==> src/rtl/riscv_fetch_pkg.sv <==
// rtl/riscv_fetch_pkg.sv - shared widths, halt word, fetch state and packet types
package riscv_fetch_pkg;

    localparam int ADDR_W = 5;
    localparam int DATA_W = 32;

    localparam logic [DATA_W-1:0] HALT_WORD = 32'd0;

    typedef enum logic {
        RUN  = 1'b0,
        HALT = 1'b1
    } fetch_state_t;

    typedef struct packed {
        logic [ADDR_W-1:0] pc;
        logic [DATA_W-1:0] instr;
    } fetch_pkt_t;

endpackage

==> src/rtl/fetch_skid_fifo.sv <==
// rtl/fetch_skid_fifo.sv - 2-entry fetch packet buffer with push/pop/flush
module fetch_skid_fifo
    import riscv_fetch_pkg::*;
(
    input  logic       clk,
    input  logic       rst_n,
    input  logic       push,
    input  logic       pop,
    input  logic       flush,
    input  fetch_pkt_t push_pkt,
    output fetch_pkt_t head,
    output logic [1:0] count
);

    fetch_pkt_t mem_q [2];
    logic       rd_ptr_q;
    logic       wr_ptr_q;
    logic [1:0] count_q;
    logic       do_pop;

    assign do_pop = pop && (count_q != 2'd0);
    assign head   = mem_q[rd_ptr_q];
    assign count  = count_q;

    always_ff @(posedge clk or negedge rst_n) begin
        if (!rst_n) begin
            mem_q[0] <= '0;
            mem_q[1] <= '0;
            rd_ptr_q <= 1'b0;
            wr_ptr_q <= 1'b0;
            count_q  <= 2'd0;
        end else if (flush) begin
            rd_ptr_q <= 1'b0;
            wr_ptr_q <= 1'b0;
            count_q  <= 2'd0;
        end else begin
            if (push) begin
                mem_q[wr_ptr_q] <= push_pkt;
                wr_ptr_q        <= ~wr_ptr_q;
            end
            if (do_pop) begin
                rd_ptr_q <= ~rd_ptr_q;
            end
            case ({push, do_pop})
                2'b10:   count_q <= count_q + 2'd1;
                2'b01:   count_q <= count_q - 2'd1;
                default: count_q <= count_q;
            endcase
        end
    end

    // A push into a full buffer is only legal when the head leaves in the same cycle.
    always_ff @(posedge clk) begin
        if (rst_n && !flush) begin
            assert (!(push && (count_q == 2'd2) && !do_pop));
        end
    end

endmodule

==> src/rtl/instruction_fetch.sv <==
// rtl/instruction_fetch.sv - PC owner, imem request issue and decode handshake
module instruction_fetch
    import riscv_fetch_pkg::*;
(
    input  logic              clk,
    input  logic              rst_n,
    output logic [ADDR_W-1:0] imem_addr,
    input  logic [DATA_W-1:0] imem_data,
    input  logic              redirect_valid,
    input  logic [ADDR_W-1:0] redirect_pc,
    output logic              out_valid,
    input  logic              out_ready,
    output logic [DATA_W-1:0] out_instr,
    output logic [ADDR_W-1:0] out_pc,
    output logic              halted
);

    fetch_state_t      state_q, state_d;
    logic [ADDR_W-1:0] pc_q, pc_d;
    logic [ADDR_W-1:0] req_pc_q, req_pc_d;
    logic              req_q, req_d;
    logic [1:0]        count;
    logic [2:0]        occupancy;
    logic              issue, pop, push, arrive, halt_word;
    fetch_pkt_t        head, push_pkt;

    assign imem_addr = redirect_valid ? redirect_pc : pc_q;
    assign out_valid = (count != 2'd0) && !redirect_valid;
    assign pop       = out_valid && out_ready;
    assign out_pc    = head.pc;
    assign out_instr = head.instr;
    assign halted    = (state_q == HALT) && !redirect_valid;

    // A redirect discards whatever word the memory returns this cycle.
    assign arrive    = req_q && !redirect_valid;
    assign halt_word = arrive && (imem_data == HALT_WORD);
    assign push      = arrive && !halt_word;
    assign push_pkt  = '{pc: req_pc_q, instr: imem_data};

    // Buffered plus in-flight packets after this cycle's pop; keep it below 2.
    assign occupancy = {1'b0, count} + {2'b00, req_q} - {2'b00, pop};

    always_comb begin
        state_d  = state_q;
        issue    = 1'b0;
        if (redirect_valid) begin
            state_d = RUN;
            issue   = 1'b1;
        end else if (state_q == RUN) begin
            if (halt_word) begin
                state_d = HALT;
            end else begin
                issue = (occupancy < 3'd2);
            end
        end
        pc_d     = pc_q;
        req_pc_d = req_pc_q;
        req_d    = issue;
        if (issue) begin
            pc_d     = imem_addr + ADDR_W'(1);
            req_pc_d = imem_addr;
        end
    end

    always_ff @(posedge clk or negedge rst_n) begin
        if (!rst_n) begin
            state_q  <= RUN;
            pc_q     <= '0;
            req_q    <= 1'b0;
            req_pc_q <= '0;
        end else begin
            state_q  <= state_d;
            pc_q     <= pc_d;
            req_q    <= req_d;
            req_pc_q <= req_pc_d;
        end
    end

    fetch_skid_fifo u_fifo (
        .clk      (clk),
        .rst_n    (rst_n),
        .push     (push),
        .pop      (pop),
        .flush    (redirect_valid),
        .push_pkt (push_pkt),
        .head     (head),
        .count    (count)
    );

endmodule

==> config.mk <==
export PLATFORM = ihp-sg13g2
export DESIGN_NAME = instruction_fetch
export DESIGN_NICKNAME = d
export VERILOG_FILES = /design/src/rtl/riscv_fetch_pkg.sv /design/src/rtl/fetch_skid_fifo.sv /design/src/rtl/instruction_fetch.sv
export SDC_FILE = /design/constraint.sdc
export NUM_CORES = 1
export LEC_CHECK = 0
export BUFFER_PORTS_ARGS = -buffer_cell sg13g2_buf_4
export CAP_MARGIN = 20
export CORE_MARGIN = 18
export CORE_UTILIZATION = 56
export CTS_BUF_LIST = sg13g2_buf_16
export CTS_CLUSTER_SIZE = 4
export DETAILED_ROUTE_END_ITERATION = 7
export MAX_ROUTING_LAYER = Metal4
export PLACE_DENSITY = 0.82
export SYNTH_ARGS = -nofsm -noshare
export SYNTH_HDL_FRONTEND = slang
export SYNTH_SLANG_ARGS = --single-unit
export TNS_END_PERCENT = 20
==> constraint.sdc <==
create_clock -name clk -period 4.2 [get_ports clk]
set_input_delay 1.26 -clock clk [delete_from_list [all_inputs] [get_ports clk]]
set_output_delay 1.26 -clock clk [all_outputs]
set_load 0.005 [all_outputs]
==> Word level (Yosys, flattened, before mapping) <==
Index checks and enable logic that the tools add are counted.
{ "totals": {"wordCells": 62, "ff_bits": 90, "in_bits": 41, "output_inout_bits": 44} }
{ "classes": {"magnitude_cmp": 4, "n_bitwise": 5, "reduce_logical": 16, "eq_ne": 2, "n_addsub": 5, "mux": 19} }
{ "ops": {"columns": ["operator", "n"], "rows": [
  ["two-way mux 37 bit", 4],
  ["bitwise mux 74 bit", 1],
  ["demux 37 bit (select 1 bit)", 1],
  ["zero test 32 bit", 1],
  ["two-way mux 1 bit", 10],
  ["logical AND 1 bit", 8],
  ["nonzero test 2 bit", 3],
  ["adder 5 x 1 -> 5 bit (second input constant)", 1],
  ["two-way mux 5 bit", 1],
  [">= comparator 2 bit (second input constant)", 2],
  ["inverter 1 -> 2 bit", 2],
  ["one-hot mux 2 bit (2 select lines)", 1],
  ["adder 2 x 1 -> 3 bit", 1],
  ["< comparator 3 x 2 -> 1 bit (second input constant)", 1],
  ["inverter 1 bit", 3],
  ["nonzero test 3 bit", 1],
  ["subtractor 3 x 1 -> 3 bit", 1],
  ["adder 2 x 1 -> 2 bit (second input constant)", 1],
  ["equality test 2 x 1 -> 1 bit (second input constant)", 1],
  ["equality test 2 bit (second input constant)", 1],
  ["zero test 1 bit", 2],
  ["< comparator 2 x 1 -> 1 bit (second input constant)", 1],
  ["two-way mux 2 bit", 1],
  ["AND reduction 2 bit", 1],
  ["subtractor 2 x 1 -> 2 bit (second input constant)", 1]
]} }

==> Depth between registers and ports, before layout <==
Gate-level depths: netlist (run 1).
{ "logic_depth": {"ltp_word": 8, "depth_mapped": 8, "mapped_depth_nobuf": 5} }

==> By module <==
A second synthesis (run 1) with hierarchy kept.
{ "hier_totals": {"hier_cells": 283, "hier_area_um2": 7640.4} }
{ "by_module_without_submodules": {"columns": ["mod", "instances", "area_per_inst_um2", "cells_per_inst", "seq_area_each_um2"], "rows": [
  ["fetch_skid_fifo", 1, 6377.6, 220, 3821.1],
  ["instruction_fetch", 1, 1262.8, 63, 587.9]
]} }

==> Worst setup path after synthesis (run 1) <==
OpenSTA, ideal clock, no wires.
{ "synth_path": {"kind": "input port to output port", "start": "in redirect_valid", "end": "out imem_addr[1]", "t_arrival_ns": 1.718, "path_stages": 3, "slack_ns": 1.222, "path_buffers": 2, "t_required_ns": 2.940, "path_cell_list": "buf_4 > buf_1 > mux2_1"} }
{ "synth_via": {"elab_chain_cells": 1} }
{ "synth_lines": {"columns": ["item", "line_no", "text"], "rows": [
  ["start, declared", "instruction_fetch.sv:9", "input logic redirect_valid,"],
  ["two-way mux 5 bit", "instruction_fetch.sv:27", "assign imem_addr = redirect_valid ? redirect_pc : pc_q;"],
  ["end, declared", "instruction_fetch.sv:7", "output logic [ADDR_W-1:0] imem_addr,"]
]} }
No other way between the ends.

==> Final worst setup path (run 1) <==
{ "layout_path": {"start": "in redirect_valid", "end": "out imem_addr[0]"} }
Same word-level chain as after synthesis.

==> run_results.csv, run 1 <==
group,metric,value,unit
critical_path,timing_worst_setup_path_type,"in2out",
timing,max_clock_freq,322,MHz
logic_synthesis,synthMuxAreaShare,29.3,%
logic_synthesis,synth.distinct_cells,29,
run_status,outcome,"finished with violations",
floorplanning,fp.coreArea,0.0132,sq mm
finish,drive_gt1_share,28.8,%
global_routing,via_count_of_the_first_global_routing_pass,2999,
critical_path,critical_path_required,2.94,ns
logic_synthesis,yosys.area.top_type_share,57.3,%
run_status,violations,"fanout limit",
routing,detail_route.wirelength,13300,um
logic_synthesis,synthesis.area,0.00769,sq mm
clock_tree,postCtsSetupBuffers,0,
run,max-cap-violations,0,
critical_path,crit_path_start_kind,"input port",
timing,pins_over_their_fanout_limit,1,
critical_path,critical_path.n_buffers_inverters,4,
timing,timing_max_transition_violations_final,0,
global_routing,antenna_found_initial,0,
routing,drc_viols,0,
critical_path,arrival,1.84,ns
logic_synthesis,synth_xor_xnor_area_share,0.755,%
critical_path,critPathCaptureType,"primary output",
routing,via_per_inst,6.37,
timing,layout_min_cycle_time,3.10,ns
power,p_per_area,318,mW/mm^2
clock_tree,cts-buffers-inserted,17,
power,design_power_total,3040,uW
finish,layoutNonFillerInstCount,416,
clock_tree,cts.reportedPaths.clkPinSlew,0.02,ns
floorplanning,tapcell.inserted,0,
timing,hold_ws,0.315,ns
logic_synthesis,synth-seq-cells,90,
finish,diodes,0,
power,power.leakage,0.317,uW
clock_tree,cts_repair_resize_count,0,
floorplanning,dieArea,0.0235,sq mm
finish,register_area,0.00441,sq mm
logic_synthesis,top_cells_by_area_in_the_synthesized_netlist,"sg13g2_dfrbpq_1 57%, sg13g2_mux2_1 26%, sg13g2_mux2_2 3.6%",
logic_synthesis,dominant_combinational_cell_family_by_area_after_synthesis,"multiplexers",
logic_synthesis,synth.avg_cell_area,26.3,sq um
finish,postLayoutCellArea,0.00956,sq mm
routing,initialDrtViolationCount,117,
place,place.detailed.instances,393,
timing,fin_skew,0.00700,ns
logic_synthesis,synth_area_leader_cell,"sg13g2_dfrbpq_1",
logic_synthesis,synth.yosys.warnings,1,
global_routing,wire_length_of_the_first_global_routing_pass,21200,um
global_routing,grt_max_degree,17,
routing,drt_pre_antenna_iters,4,
finish,final.fill_count,530,
routing,vias,2650,
critical_path,r2r_slack,2.42,ns
finish,syn2layout_area_growth,24.3,%
timing,max_slew.worst_pin.slew,0.397,ns
floorplanning,die-width,153,um
power,irDropWorstVdd,0.00396,V
global_routing,gr-usage-all-layers,11.2,%
floorplanning,pin_count,85,
place,gpl.final_weighted_congestion,0.658,
timing,rsz0062_at_grt,"false",
finish,multiInputGateArea,0.00287,sq mm
critical_path,worst-path-max-fanout,6,
clock_tree,clk_path_buf_depth,2,
clock_tree,cts_tree,"built",
critical_path,cp_cell_sequence,"buf_4 -> buf_1 -> inv_1 -> nand2_1 -> nand2_1 -> buf_4",
clock_tree,hold_buffers,0,
clock_tree,clkLatencyLatePin,0.21,ns
timing,max_slew_margin,84.2,%
routing,postRouteAntennaNets,0,
critical_path,top_cell_family_by_delay_on_the_critical_path,"buffers and inverters",
timing,setup_viol_count_final,0,
logic_synthesis,post_synthesis_compound_gate_area_fraction,1.74,%
timing,final.setup.tns,0,ns
clock_tree,htreeDepth,4,
floorplanning,initial_utilization,58.2,%
logic_synthesis,postSynthNetCount,333,
clock_tree,clock-sinks,90,
place,io_buffer_count,84,
floorplanning,fp.dieH,153,um
finish,nNetsFinal,453,
place,postPlaceCellArea,0.00876,sq mm
global_routing,gr-total-overflow,0,
logic_synthesis,yosysSeqAreaShare,57.3,%
routing,post_drt_wl_per_cell,31.9,um
floorplanning,rows,30,
clock_tree,cts_root_buf,"sg13g2_buf_16",
logic_synthesis,synthesis.instances,292,
timing,layout_worst_path_cycle_share,73.9,%
hold_path,hold_path_class,"reg2reg",
logic_synthesis,simple_gate_share_of_the_synthesized_area,5.47,%
critical_path,critical_path_cell_with_the_highest_stage_delay,"sg13g2_buf_1",
critical_path,crit_path_max_incr_delay,0.13,ns
timing,timing_hold_violations_final,0,
place,dp_hpwl,10100,um
-- Yosys cell counts (all sizes together) --
cell / instances
nor2b: 4
inv: 4
dfrbpq: 90
buf: 16
nand2b: 1
nor3: 5
nand2: 6
a21oi: 4
nor2: 5
xnor2: 1
o21ai: 8
or3: 1
nand3: 6
a22oi: 1
and3: 1
mux2: 123
xor2: 3
and4: 1
nand4: 1
or4: 2
a221oi: 1
nor4: 8
-- stage by stage --
step	utilization [%]	setup slack, ns
final	72.3	1.10
after global routing	72.3	1.03
after CTS	72.3	1.10
after detailed placement	66.2	1.02
after global placement	66.2	1.08
after floorplan	-	1.22
-- logic make-up after synthesis --
| logic type | after synthesis |
|---|---|
| AO/OA/AOI/OAI | 14 |
| flip-flops | 90 |
| AND/OR/NAND/NOR | 41 |
| multiplexers | 123 |
| XOR/XNOR | 4 |
| buffers and inverters | 20 |
-- routing by layer --
metal	wire [um]	up-vias	GRT usage, %
Metal4	220	0	0.412
Metal3	5750	36	12.3
Metal5	0	-	-
Metal2	7280	1219	20.6
Metal1	-	1395	-
-- power by group --
group	switching (uW)	total, uW	internal, uW
logic	184	581	397
registers	101	1620	1520
clock network	255	843	588
-- placed cells by master, fill, tap and decap left out, drive strengths merged, types with 2 or more instances in the layout --
cell type / count
nand3: 6
mux2: 123
nor4: 8
a21oi: 4
o21ai: 8
or4: 2
dfrbpq: 90
xor2: 3
buf: 134
nor2: 5
inv: 10
nor3: 5
nand2: 6
nor2b: 4
-- sequential cells by signal, indices dropped and copies added (netlist names) --
register	cells
state_q	1
req_q	1
pc_q	5
req_pc_q	5
u_fifo.mem_q	74
u_fifo.count	2
u_fifo.wr_ptr_q	1
u_fifo.rd_ptr_q	1
-- area by class of cell --
| cell class | count | area share, % |
|---|---|---|
| sequential | 90 | 46.1 |
| clock inverter | 6 | 0.341 |
| clock buffer | 17 | 8.06 |
| multi-input combinational | 182 | 30.0 |
| timing repair buffer | 117 | 15.3 |
| inverter | 4 | 0.228 |
-- final timing paths --
path	startpoint	to	depth (start not counted)
max	redirect_valid	imem_addr[0]	6
min	u_fifo.mem_q[19]	u_fifo.mem_q[19]	1
max reg2reg	req_q	u_fifo.mem_q[33]	6
min reg2reg	u_fifo.mem_q[19]	u_fifo.mem_q[19]	1
max in group asynchronous	rst_n	u_fifo.count[1]	4
min in group asynchronous	rst_n	u_fifo.mem_q[56]	1
(Power assumes the default switching activity.)
==> run 2: changes to the inputs <==
- CORE_UTILIZATION: 56 -> 50
- PLACE_DENSITY: 0.82 -> 0.78
- clock period: 4.2 -> 2.5 ns (I/O delays scaled with it)
==> run_results.csv, run 2 (synthesis results as in run 1) <==
group,metric,value,unit
timing,max_slew_margin,89.4,%
critical_path,worst-path-max-fanout,6,
timing,pins_over_their_fanout_limit,1,
global_routing,gr-total-overflow,0,
power,p_per_area,532,mW/mm^2
power,design_power_total,5110,uW
critical_path,top_cell_family_by_delay_on_the_critical_path,"buffers and inverters",
hold_path,hold_path_class,"reg2reg",
routing,routed_metal2_length,7450,um
routing,wl_metal4,65,um
finish,nNetsFinal,458,
run_status,violations,"fanout limit",
routing,post_drt_wl_per_cell,31.1,um
floorplanning,initial_utilization,51.6,%
critical_path,reg2reg_from,"req_q",
floorplanning,pin_count,85,
timing,timing_max_transition_violations_final,0,
critical_path,crit_path_max_incr_delay,0.11,ns
routing,drc_viols,0,
critical_path,cp_cell_sequence,"buf_4 -> buf_1 -> inv_1 -> nand2_1 -> nand2_1 -> buf_4",
global_routing,grt_max_degree,17,
timing,layout_min_cycle_time,2.07,ns
timing,max_slew.worst_pin.slew,0.266,ns
clock_tree,cts_tree,"built",
critical_path,arrival,1.32,ns
routing,detail_route.wirelength,13100,um
clock_tree,clock-sinks,90,
global_routing,gr-usage-all-layers,10.1,%
hold_path,worstHoldPathCells,1,
finish,drive_gt1_share,29.0,%
finish,final.fill_count,657,
place,gpl.final_weighted_congestion,0.611,
clock_tree,cts_root_buf,"sg13g2_buf_16",
routing,vias,2636,
critical_path,critPathCaptureType,"primary output",
finish,layout.core_utilization,64.4,%
critical_path,r2r_slack,1.11,ns
critical_path,critical_path.n_buffers_inverters,4,
routing,postRouteAntennaNets,0,
routing,route.metal3.wl,5570,um
finish,syn2layout_area_growth,24.8,%
finish,reg.largest.list,"u_fifo.mem_q (74), pc_q (5), req_pc_q (5)",
floorplanning,fp.coreArea,0.0149,sq mm
clock_tree,clk_path_buf_depth,2,
finish,most_common_library_cell_in_the_layout_ignoring_fill_and_taps,"sg13g2_mux2_1",
place,io_buffer_count,84,
finish,largest_reg_flops,74,
clock_tree,hold_buffers,0,
critical_path,timing_worst_setup_path_type,"in2out",
run,max-cap-violations,0,
timing,setup_viol_count_final,0,
place,dp_hpwl,10200,um
place,worst_slack_after_detailed_placement,0.216,ns
hold_path,holdPathEnd,"u_fifo.mem_q[3]",
clock_tree,htreeDepth,4,
timing,max_clock_freq,482,MHz
critical_path,crit_path_start_kind,"input port",
floorplanning,rows,32,
timing,rsz0062_at_grt,"false",
timing,layout_worst_path_cycle_share,83.0,%
global_routing,via_count_of_the_first_global_routing_pass,2978,
clock_tree,cts-buffers-inserted,17,
critical_path,reg2reg_to,"u_fifo.mem_q[7]",
timing,setup_ws,0.425,ns
power,irDropWorstVdd,0.00635,V
power,power.leakage,0.425,uW
clock_tree,clkLatencyLatePin,0.21,ns
finish,registers.top_by_ff_count,"u_fifo.mem_q",
timing,timing_hold_violations_final,0,
hold_path,worstHoldStart,"u_fifo.mem_q[3]",
clock_tree,cts_repair_resize_count,0,
routing,drt_pre_antenna_iters,4,
finish,most-common-layout-cells,"109 x sg13g2_mux2_1, 90 x sg13g2_dfrbpq_1, 84 x sg13g2_buf_4, 36 x sg13g2_buf_1, 17 x sg13g2_buf_16",
global_routing,wire_length_of_the_first_global_routing_pass,20900,um
routing,initialDrtViolationCount,123,
routing,via_per_inst,6.26,
timing,fin_skew,0.00403,ns
critical_path,critical_path_cell_with_the_highest_stage_delay,"sg13g2_buf_1",
clock_tree,postCtsSetupBuffers,0,
floorplanning,fp.dieH,160,um
critical_path,critical_path_required,1.75,ns
floorplanning,tapcell.inserted,0,
floorplanning,die-width,160,um
floorplanning,dieArea,0.0256,sq mm
run_status,outcome,"finished with violations",
clock_tree,cts.reportedPaths.clkPinSlew,0.02,ns
timing,final.setup.tns,0,ns
global_routing,antenna_found_initial,0,
critical_path,rr_worst_depth,5,
finish,diodes,0,
==> run 2: cell types whose count changed in the layout (fill, tap and decap cells not counted), sizes merged <==
cell  before  now
buf      134  139
==> run 2: worst max-delay path by stage <==
stage	start	endpoint	cells past startpoint
after floorplan	redirect_valid	imem_addr[1]	3
after global placement	imem_data[11]	u_fifo.mem_q[11]	7
after detailed placement	imem_data[11]	u_fifo.mem_q[28]	7
after global routing	imem_data[8]	u_fifo.mem_q[17]	7
after CTS	redirect_valid	imem_addr[0]	6
final	redirect_valid	imem_addr[0]	6
==> run 2: final cells by class <==
type / instances / area, sq um / share of cell area (%)
clock buffer: 17 / 771 / 8.03
clock inverter: 6 / 32.7 / 0.340
inverter: 4 / 21.8 / 0.227
multi-input combinational: 182 / 2870 / 29.9
sequential: 90 / 4410 / 45.9
timing repair buffer: 122 / 1500 / 15.6
==> run 2: per-stage QoR <==
| stage | std cells | cell area, sq um | hold WS (ns) |
|---|---|---|---|
| finish | 421 | 9600 | 0.313 |
| global route | 421 | 9600 | 0.322 |
| CTS | 421 | 9600 | 0.317 |
| detailed placement | 398 | 8800 | 0.310 |
| global placement | 398 | 8800 | 0.308 |
| floorplan | 292 | 7690 | 0.287 |
==> run 2: worst register-to-register path, stage by stage, from the launching register on <==
cell and delay, ns:
sg13g2_dfrbpq_1 0.26, sg13g2_nand2_1 0.19, sg13g2_nor4_2 0.27, sg13g2_nor3_2 0.15, sg13g2_buf_1 0.22, sg13g2_mux2_1 0.18
==> run 2: power breakdown <==
group          total (uW)  switching [uW]  internal [uW]
Clock                1420             435            987
Sequential           2720             168           2550
Combinational         973             303            670
==> run 2: per-layer routing <==
metal	part of all wire [%]	track usage [%]
Metal3	43	10.8
Metal5	0	-
Metal2	57	19.4
Metal4	0.50	0
